$ cat src/rtl/alu_pkg.sv
// rtl/alu_pkg.sv - shared ALU opcodes, sequencer state encoding and error byte
// Optional opcode checking in alu_rx_interface is enabled by ALU_IF_OPCHECK_EN.
package alu_pkg;

   localparam logic [5:0] ADD = 6'b100000;
   localparam logic [5:0] SUB = 6'b100010;
   localparam logic [5:0] AND = 6'b100100;
   localparam logic [5:0] OR  = 6'b100101;
   localparam logic [5:0] XOR = 6'b100110;
   localparam logic [5:0] SRA = 6'b000011;
   localparam logic [5:0] SRL = 6'b000010;
   localparam logic [5:0] NOR = 6'b100111;

   localparam logic [7:0] ERR_BYTE = 8'hFF;

   typedef enum logic [2:0] {
      WAIT_A  = 3'd0,
      WAIT_B  = 3'd1,
      WAIT_OP = 3'd2,
      EXEC    = 3'd3,
      SEND    = 3'd4
   } state_t;

   function automatic logic is_legal_op(input logic [5:0] op);
      case (op)
         ADD, SUB, AND, OR, XOR, SRA, SRL, NOR: is_legal_op = 1'b1;
         default:                               is_legal_op = 1'b0;
      endcase
   endfunction

endpackage

$ cat src/rtl/alu_rx_interface.sv
// rtl/alu_rx_interface.sv - collects A, B, opcode bytes for the ALU and sends the result byte
// Define ALU_IF_OPCHECK_EN to reject illegal opcodes with an error byte and error flag.
module alu_rx_interface
   import alu_pkg::*;
#(
   parameter int NB_DATA = 8,
   parameter int NB_IN   = 8,
   parameter int NB_OUT  = 8,
   parameter int NB_CODE = 6
) (
   input  logic               clk,
   input  logic               reset,
   input  logic [NB_DATA-1:0] rx_data,
   input  logic               rx_done,
   output logic [NB_IN-1:0]   dato1,
   output logic [NB_IN-1:0]   dato2,
   output logic [NB_CODE-1:0] op_code,
   input  logic [NB_OUT-1:0]  salida,
   output logic [NB_DATA-1:0] tx_data,
   output logic               tx_start,
   input  logic               tx_busy,
   output logic               ready,
   output logic               error
);

   state_t state, state_next;

   always_ff @(posedge clk) begin
      if (reset) state <= WAIT_A;
      else       state <= state_next;
   end

   // Bytes arriving in EXEC or SEND are dropped simply by not advancing.
   always_comb begin
      state_next = state;
      case (state)
         WAIT_A:  if (rx_done)  state_next = WAIT_B;
         WAIT_B:  if (rx_done)  state_next = WAIT_OP;
         WAIT_OP: if (rx_done)  state_next = EXEC;
         EXEC:                  state_next = SEND;
         SEND:    if (!tx_busy) state_next = WAIT_A;
         default:               state_next = WAIT_A;
      endcase
   end

   assign ready = (state == WAIT_A) || (state == WAIT_B) || (state == WAIT_OP);

`ifdef ALU_IF_OPCHECK_EN
   logic bad_op;

   always_ff @(posedge clk) begin
      if (reset) begin
         dato1    <= '0;
         dato2    <= '0;
         op_code  <= '0;
         tx_data  <= '0;
         tx_start <= 1'b0;
         error    <= 1'b0;
         bad_op   <= 1'b0;
      end else begin
         tx_start <= 1'b0;
         case (state)
            WAIT_A: if (rx_done) begin
               dato1 <= rx_data[NB_IN-1:0];
               error <= 1'b0;
            end
            WAIT_B: if (rx_done) dato2 <= rx_data[NB_IN-1:0];
            WAIT_OP: if (rx_done) begin
               // An illegal opcode never reaches the ALU; the last legal one stays applied.
               bad_op <= !is_legal_op(6'(rx_data[NB_CODE-1:0]));
               if (is_legal_op(6'(rx_data[NB_CODE-1:0])))
                  op_code <= rx_data[NB_CODE-1:0];
            end
            EXEC: begin
               tx_data <= bad_op ? NB_DATA'(ERR_BYTE) : NB_DATA'(salida);
               error   <= bad_op;
            end
            SEND: if (!tx_busy) tx_start <= 1'b1;
            default: ;
         endcase
      end
   end
`else
   assign error = 1'b0;

   always_ff @(posedge clk) begin
      if (reset) begin
         dato1    <= '0;
         dato2    <= '0;
         op_code  <= '0;
         tx_data  <= '0;
         tx_start <= 1'b0;
      end else begin
         tx_start <= 1'b0;
         case (state)
            WAIT_A:  if (rx_done) dato1   <= rx_data[NB_IN-1:0];
            WAIT_B:  if (rx_done) dato2   <= rx_data[NB_IN-1:0];
            WAIT_OP: if (rx_done) op_code <= rx_data[NB_CODE-1:0];
            EXEC:    tx_data <= NB_DATA'(salida);
            SEND:    if (!tx_busy) tx_start <= 1'b1;
            default: ;
         endcase
      end
   end
`endif

endmodule

$ cat config.mk
export PLATFORM = asap7
export DESIGN_NAME = alu_rx_interface
export DESIGN_NICKNAME = d
export VERILOG_FILES = /design/src/rtl/alu_pkg.sv /design/src/rtl/alu_rx_interface.sv
export SDC_FILE = /design/constraint.sdc
export NUM_CORES = 1
export LEC_CHECK = 0
export ABC_AREA = 1
export BUFFER_PORTS_ARGS = -buffer_cell BUFx2_ASAP7_75t_R
export CAP_MARGIN = 10
export CELL_PAD_IN_SITES_DETAIL_PLACEMENT = 0
export CELL_PAD_IN_SITES_GLOBAL_PLACEMENT = 1
export CORE_AREA = 2 2 10.1 10.3
export CORNER = WC
export DETAILED_ROUTE_END_ITERATION = 6
export DIE_AREA = 0 0 12.1 12.3
export GPL_TIMING_DRIVEN = 0
export PLACE_DENSITY_LB_ADDON = 0.1
export SYNTH_ARGS = -nofsm -noshare
export SYNTH_HDL_FRONTEND = slang
export SYNTH_SLANG_ARGS = --single-unit
$ cat constraint.sdc
# times in ps, capacitances in fF
create_clock -name clk -period 530 [get_ports clk]
set_clock_uncertainty 10 [all_clocks]
set_input_delay 79.5 -clock clk [delete_from_list [all_inputs] [get_ports clk]]
set_output_delay 79.5 -clock clk [all_outputs]
set_load 1 [all_outputs]
After elaboration in Yosys (flattened, before gate mapping)
Index checks and enable logic that the tools add are counted.
{ "totals": {"regBits": 34, "wordCells": 29} }
{ "op_classes": {"mux": 6, "n_reduce_logical": 8, "bitwise_logic": 1, "n_eq_ne": 8} }
{ "ops": {"columns": ["operator", "count"], "rows": [
  ["$pmux W3 S5", 1],
  ["$mux W3", 4],
  ["$ne A2 B2 Y1 const B", 4],
  ["$eq A3 B2 Y1 const B", 2],
  ["$reduce_and A2 Y1", 3],
  ["$reduce_and A4 Y1", 1],
  ["$eq A3 B1 Y1 const B", 1],
  ["$eq A3 B3 Y1 const B", 1],
  ["$logic_not A3 Y1", 1],
  ["$logic_or A1 B1 Y1", 2],
  ["$reduce_or A2 Y1", 1],
  ["$mux W1", 1],
  ["$not A1 Y1", 1]
]} }

Depth between registers and ports, before layout
Gate-level depths: netlist (run 1).
{ "depth": {"depth_word": 3, "mapped_depth": 6, "ltp_nobuf": 5} }

Worst setup path before layout (run 1)
No wires, ideal clock.
{ "synth_timing": {"path_type": "register -> register", "startpoint": "register state[2]", "endpoint": "register dato2[6]", "setup_slack_ps": 205.8, "path_buffers": 1, "setup_ps": 28.2, "arrival_ps": 285.9, "path_stages_with_launch": 7, "cell_sequence": "DFFHQNx1 > INVx4 > NOR2x2 > AND2x4 > BUFx6f > AOI21x1 > OA21x2"} }
{ "synth_between": {"elab_chain_cells": 2} }
{ "synth_lines": {"columns": ["element", "line", "rtl"], "rows": [
  ["start: declaration", "alu_rx_interface.sv:26", "state_t state, state_next;"],
  ["start signal: assignment", "alu_rx_interface.sv:30", "else state <= state_next;"],
  ["$eq A3 B1 Y1", "alu_rx_interface.sv:95", "case (state)"],
  ["$reduce_and A2 Y1 (no source line)", null, null],
  ["end signal: assignment", "alu_rx_interface.sv:97", "WAIT_B: if (rx_done) dato2 <= rx_data[NB_IN-1:0];"],
  ["end: declaration", "alu_rx_interface.sv:16", "output logic [NB_IN-1:0] dato2,"]
]} }
No other way between the ends.
A chain may end at the register's enable or synchronous reset.

Worst setup path in the final report (run 1)
{ "layout_timing": {"startpoint": "register state[1]", "endpoint": "output ready"} }
{ "layout_between": {"elab_chain_cells": 3, "word_cells_on_any_way": 5, "cone_classes": "eq/ne: 2; reduce/logical: 3"} }
{ "layout_lines": {"columns": ["element", "line", "rtl"], "rows": [
  ["$eq A3 B1 Y1 / $logic_not A3 Y1 (equally long branches)", "alu_rx_interface.sv:46", "assign ready = (state == WAIT_A) || (state == WAIT_B) || (state == WAIT_OP);"],
  ["$logic_or A1 B1 Y1", "alu_rx_interface.sv:46", null],
  ["$logic_or A1 B1 Y1 *", "alu_rx_interface.sv:46", null],
  ["end: declaration", "alu_rx_interface.sv:22", "output logic ready,"]
]} }
Every way passes the cells marked *; elsewhere a longest branch is shown, timed or not.

==> results of run 1 <==
==> critical path: stages (launching register included) <==
cell and delay [ps]:
DFFHQNx1 114, INVx1 55, AOI21x1 30, BUFx2 37
==> metrics by stage <==
step                      std cells  hold slack (ps)
final                           298             15.8
after floorplan                 180             65.4
after CTS                       298             12.8
after global placement          291             67.1
after detailed placement        291             68.3
after global routing            298             7.63
==> final cells by class <==
type	instances	area, sq um
clock inverter	1	0.0729
fill	368	35.9
multi-input combinational	90	10.0
buffer	8	1.18
tap	60	1.75
sequential	34	9.91
clock buffer	6	0.481
timing repair buffer	51	3.72
inverter	47	2.11
tie	1	0.0437
==> power by group through the flow <==
stage                     Sequential [mW]  Clock, mW  Combinational, mW
after CTS                          0.0660     0.0317             0.0258
after detailed placement           0.0686          0             0.0257
final                              0.0660     0.0306             0.0253
after global placement             0.0686          0             0.0257
after floorplan                    0.0684          0             0.0181
after global routing               0.0662     0.0336             0.0271
==> cells by family (layout without fill, tap and decap cells) <==
kind of cell           after synthesis  in the layout  synth area share, %
DFF                                 34             34                 42.6
other                                1              1                0.188
AOI/OAI and AO/OA                   61             61                 29.1
buffers and inverters               55            113                 14.2
and+or+nand+nor                     29             29                 13.9
==> cells in the final DEF, fill, tap and decap left out, drive strengths merged, types with 2 or more instances in the layout <==
| master | synthesis | final |
|---|---|---|
| OA21 | 8 | 8 |
| INV | 47 | 48 |
| AO21 | 8 | 8 |
| NOR2 | 9 | 9 |
| NAND3 | 2 | 2 |
| NAND2 | 6 | 6 |
| DFFHQN | 34 | 34 |
| AND2 | 9 | 9 |
| AOI21 | 28 | 28 |
| OAI21 | 17 | 17 |
| BUF | 8 | 65 |
==> state kept, by name, indices dropped and copies added (netlist names) <==
signal	flops
dato1	8
dato2	8
tx_data	8
op_code	6
state	3
tx_start	1
==> how the worst min path moves through the flow <==
stage | end | slack, ps | cells after the start
2_1_floorplan | tx_data[0]$_SDFFE_PP0P_ | 65 | 1
3_3_place_gp | tx_data[2]$_SDFFE_PP0P_ | 67 | 1
3_5_place_dp | tx_data[6]$_SDFFE_PP0P_ | 68 | 1
4_1_cts | tx_data[3]$_SDFFE_PP0P_ | 13 | 3
5_1_grt | tx_data[3]$_SDFFE_PP0P_ | 8 | 3
6_report | tx_data[0]$_SDFFE_PP0P_ | 16 | 3
==> metal layers <==
| layer | share of wire, % | wire [microns] | track usage, % |
|---|---|---|---|
| M2 | 41 | 190 | 7.88 |
| M3 | 42 | 196 | 7.20 |
| M4 | 8.2 | 38 | 2.25 |
| M5 | 8.6 | 40 | 2.12 |
| M6 | 0 | 0 | 0 |
| M7 | 0 | 0 | 0 |
==> results.yml, run 1 <==
run_status:
  outcome: "finished, final reports clean"
yosys:
  synth_most_common_cell: "INVx1"
  synthTopCellsByCount: "INVx1, DFFHQNx1, AOI21x1, OAI21x1"
  async_reset_ff_share_pct: 0
  ys_types: 22
  synth_top_area_cell: "DFFHQNx1"
  yosysWarnings: 1
  synth_nets: 200
  netlist_instances: 180
  yosys_register_bits: 34
  synth_flop_cell: "DFFHQNx1"
  avgSynthCellArea_sq_um: 0.129
  synth_area_leaders: "DFFHQNx1, AOI21x1, OAI21x1"
  synth_area_sq_um: 23.3
  ys_seq_area_share_pct: 42.6
  synth_top_area_share_pct: 42.6
clocking:
  cts_resized: 0
  clock_path_buffers: 2
  clock_sinks: 34
  cts-buffers-inserted: 5
  cts_root_buffer: "BUFx2"
  path_clk_slew_ps: 49
  cts_tree: "done"
  postCtsSetupBuffers: 0
  cts.htree.levels: 2
  cts_hold_buffers: 0
  worstSkewPairLatency_ps: 76
critical_path:
  startpoint_type: "flip-flop"
  r2r_cells: 6
  r2r_setup_slack_ps: 180
  end_kind: "primary output"
  r2r_start: "state[2]$_SDFFE_PP0P_"
  worstPathRequired_ps: 441
  rr_endpoint: "dato2[6]$_SDFFE_PP0P_"
  arrival_ps: 312
  setup.worst_path.start: "state[1]$_SDFFE_PP0P_"
  path_max_fanout: 6
  crit_type: "reg -> out"
  crit_path_end: "ready"
timing:
  hold_violations: 0
  tightestPinTransition_ps: 136
  slew_headroom_pct: 57.6
  tns_ps: 0
  setup_viol: 0
  rsz0062_at_grt: "false"
  final_max_slew_viol_count: 0
  fin_crit_ps: 402
  fmax_mhz: 2490
  timing.final.ws_setup_ps: 128
  period_share_pct: 75.8
grt:
  grt_pass1_wl_microns: 742
  gr-usage-all-layers_pct: 3.95
  grt_pass1_vias: 1499
  grt_start_max_net_pins: 11
  overflow: 0
die:
  floorplan.initialDensity_pct: 35.7
  die_h_microns: 12.3
  row_count: 30
  die_x_microns: 12.1
  core-area_sq_um: 65.2
  die_area_sq_um: 149
  io_pins: 53
placement:
  gp_congestion: 0.524
  place_ws_ps: 188
  dpl-instance-area_sq_um: 28.7
  io_buffer_count: 51
  dp_hpwl_microns: 384
route:
  drtPass1Iterations: 2
  drtAntennaViolNets: 0
  wl_per_cell_microns: 1.56
  drt-total-wl_microns: 465
  drt_iter0_drc: 17
  via_count: 1537
  via_per_inst: 5.16
  drc: 0
layout:
  final_cell_area_sq_um: 29.3
  fin_util_pct: 44.9
  antenna_cells: 0
  fin_nets: 258
  areaGrowthSynthToFinish_pct: 25.9
  final_layout_size_suffix_gt1_share_pct: 38.7
job:
  drv_cap: 0
worst_hold_path:
  hp-class: "in -> reg"
  hp-start: "salida[0]"
power:
  p_seq_share_pct: 54.1
  leakagePower_nw: 372
  pwr-share-comb_pct: 20.8
  netSwitchingFraction_pct: 28.6
  p_total_mw: 0.122
  power_frac_clock_pct: 25.1
  ir_drop_mv: 0.799
  power_density_mw_per_mm2: 4160
  p_sw_mw: 0.0348
  p_int_mw: 0.0866
(Power assumes the default switching activity.)
==> run 2, diff against run 1 <==
ABC_AREA = 0   (was 1)
CORE_AREA = 2 2 10.3 10.5   (was 2 2 10.1 10.3)
DIE_AREA = 0 0 12.3 12.5   (was 0 0 12.1 12.3)
clock period = 320 ps   (was 530 ps; I/O delays follow)
==> results.yml, run 2 <==
run_status:
  outcome: "complete, but fails checks"
  violations: "setup timing"
layout:
  fin_util_pct: 45.9
  final_layout_size_suffix_gt1_share_pct: 57.5
  final_cells: 312
  antenna_cells: 0
  final_common_cell: "BUFx2"
  fin_nets: 271
  layout_common_cells: "BUFx2, INVx1, DFFHQNx1, OA211x2, OR4x1"
  areaGrowthSynthToFinish_pct: 27.1
  biggestRegsByFlops: "dato1 x8, dato2 x8, tx_data x8"
timing:
  tightestPinTransition_ps: 54.9
  rsz0062_at_grt: "true"
  period_share_pct: 108
  fmax_mhz: 2900
  hold_violations: 0
  slew_headroom_pct: 82.8
  final_max_slew_viol_count: 0
  setup_viol: 16
  timing.final.ws_setup_ps: -24.8
  fin_crit_ps: 345
route:
  drt-total-wl_microns: 577
  wl_per_cell_microns: 1.85
  route.m4.wl_microns: 54
  wirelength_m2_microns: 243
  m3_length_microns: 229
  drtPass1Iterations: 2
  drt_iter0_drc: 38
  via_count: 1785
  drc: 0
  via_per_inst: 5.72
  drtAntennaViolNets: 0
grt:
  grt_pass1_wl_microns: 881
  grt_start_max_net_pins: 11
  grtUsagem3_pct: 7.81
  overflow: 0
  grt_pass1_vias: 1651
  use_m2_pct: 9.86
  grt_use_m4_pct: 2.84
  gr-usage-all-layers_pct: 4.63
  grt.busiest_layer: "M2"
critical_path:
  r2r_setup_slack_ps: -25
  crit_path_frequent_cell: "BUFx3"
  path_cells: "BUFx3 -> INVx3 -> AND4x2 -> OA211x2 -> BUFx3"
  end_kind: "flip-flop"
  slowest_stage: "DFFHQNx1"
  arrival_ps: 394
  crit_type: "reg -> reg"
  max_stage_delay_ps: 96
  worstPathRequired_ps: 369
  startpoint_type: "flip-flop"
  path_max_fanout: 10
yosys:
  synth_nets: 213
  synth_flop_cell: "DFFHQNx1"
  synth_xor_area_share_pct: 0
  avgSynthCellArea_sq_um: 0.124
  netlist_instances: 193
  ys_seq_area_share_pct: 41.3
  synth_area_sq_um: 24.0
  synth_most_common_cell: "INVx1"
  yosys.area_share.simple_pct: 14.8
  async_reset_ff_share_pct: 0
  synth_top_area_share_pct: 41.3
  synth_top_area_cell: "DFFHQNx1"
  synth_comb_area_leader: "buffers and inverters"
  synthTopCellsByCount: "INVx1, DFFHQNx1, OA211x2, BUFx2, BUFx6f"
  yosys_register_bits: 34
  synthAdderAreaFrac_pct: 0
  synth_area_leaders: "DFFHQNx1, OA211x2, BUFx6f"
  yosysWarnings: 1
  synth_compound_area_share_pct: 19.4
  ys_types: 23
die:
  core-area_sq_um: 66.5
  die_area_sq_um: 154
  die_h_microns: 12.5
  row_count: 30
  floorplan.initialDensity_pct: 36.1
  die_x_microns: 12.3
  io_pins: 53
power:
  p_total_mw: 0.207
  ir_drop_mv: 1.57
  power_density_mw_per_mm2: 6770
  leakagePower_nw: 437
clocking:
  cts_root_buffer: "BUFx2"
  clock_sinks: 34
  cts-buffers-inserted: 5
  clock_path_buffers: 2
  path_clk_slew_ps: 48
  cts_tree: "done"
  worstSkewPairLatency_ps: 76
  cts.htree.levels: 2
placement:
  gp_congestion: 0.536
  io_buffer_count: 51
  dp_cells: 304
  dp_hpwl_microns: 424
  place_ws_ps: -34.7
worst_hold_path:
  hp-class: "in -> reg"
job:
  drv_cap: 0
==> run 2: cell count changes after synthesis, sizes merged, moves of 9 or more <==
cell,previous run,this run
OA211,0,31
OAI21,17,1
OR4,0,14
BUF,8,42
AOI21,28,1
INV,47,38
==> run 2: critical path, delay by kind of cell, from the launching register on <==
kind,cells,cell delay [ps]
DFF,1,96
buffers and inverters,3,107
AOI/OAI and AO/OA,1,45
and+or+nand+nor,1,68
==> run 2: timing repair <==
action                                  CTS  global route
setup buffers                             9             3
hold endpoints to repair                  2             0
gates resized for setup                  25             4
hold buffers                              3             0
pin swaps                                34            18
endpoints found under the setup margin   32            26
gates cloned                              5             0
==> run 2: metrics by stage <==
step | hold slack, ps | cell area, sq um | TNS (ps)
after CTS | 7.86 | 30.1 | -118
after global placement | 68.5 | 29.6 | -777
after floorplan | 29.3 | 24.1 | -123
after detailed placement | 68.5 | 29.6 | -691
final | 10.9 | 30.5 | -112
after global routing | 5.95 | 30.5 | -292
==> run 2: worst paths after layout <==
kind | startpoint | end | cells after the start
min reg2reg | op_code[1]$_SDFFE_PP0P_ | op_code[1]$_SDFFE_PP0P_ | 2
min | tx_busy | tx_start$_SDFF_PP0_ | 4
max | state[1]$_SDFFE_PP0P_ | op_code[2]$_SDFFE_PP0P_ | 5
max reg2reg | state[1]$_SDFFE_PP0P_ | op_code[2]$_SDFFE_PP0P_ | 5
==> run 2: logic make-up after synthesis <==
| logic type | Yosys count |
|---|---|
| buf+inv | 80 |
| other cells | 1 |
| compound gates | 42 |
| simple gates | 36 |
| flops | 34 |
==> run 2: area by class of cell <==
type / count / area, sq um
fillers: 376 / 35.9
repair buffers: 69 / 5.53
flip-flops and latches: 34 / 9.93
multi-input cells: 80 / 8.63
plain buffers: 22 / 2.19
well taps: 60 / 1.75
inverters: 38 / 1.76
clock buffers: 8 / 0.714
tie cells: 1 / 0.0437
==> run 2: report_power, final <==
| part | switching, mW | leakage, nW | internal, mW | total (mW) |
|---|---|---|---|---|
| sequential | 0.00153 | 90.2 | 0.106 | 0.107 |
| combinational | 0.0184 | 337 | 0.0219 | 0.0407 |
| clock | 0.0331 | 10.4 | 0.0257 | 0.0588 |
| total | 0.0531 | 437 | 0.153 | 0.207 |
==> run 2: layer usage <==
metal  share of wire [%]  vias to the layer above
M6                     0                        0
M7                     0                        -
M2                    42                      929
M4                   9.4                       37
M3                    40                       85
M1                     -                      734
M5                   8.7                        0
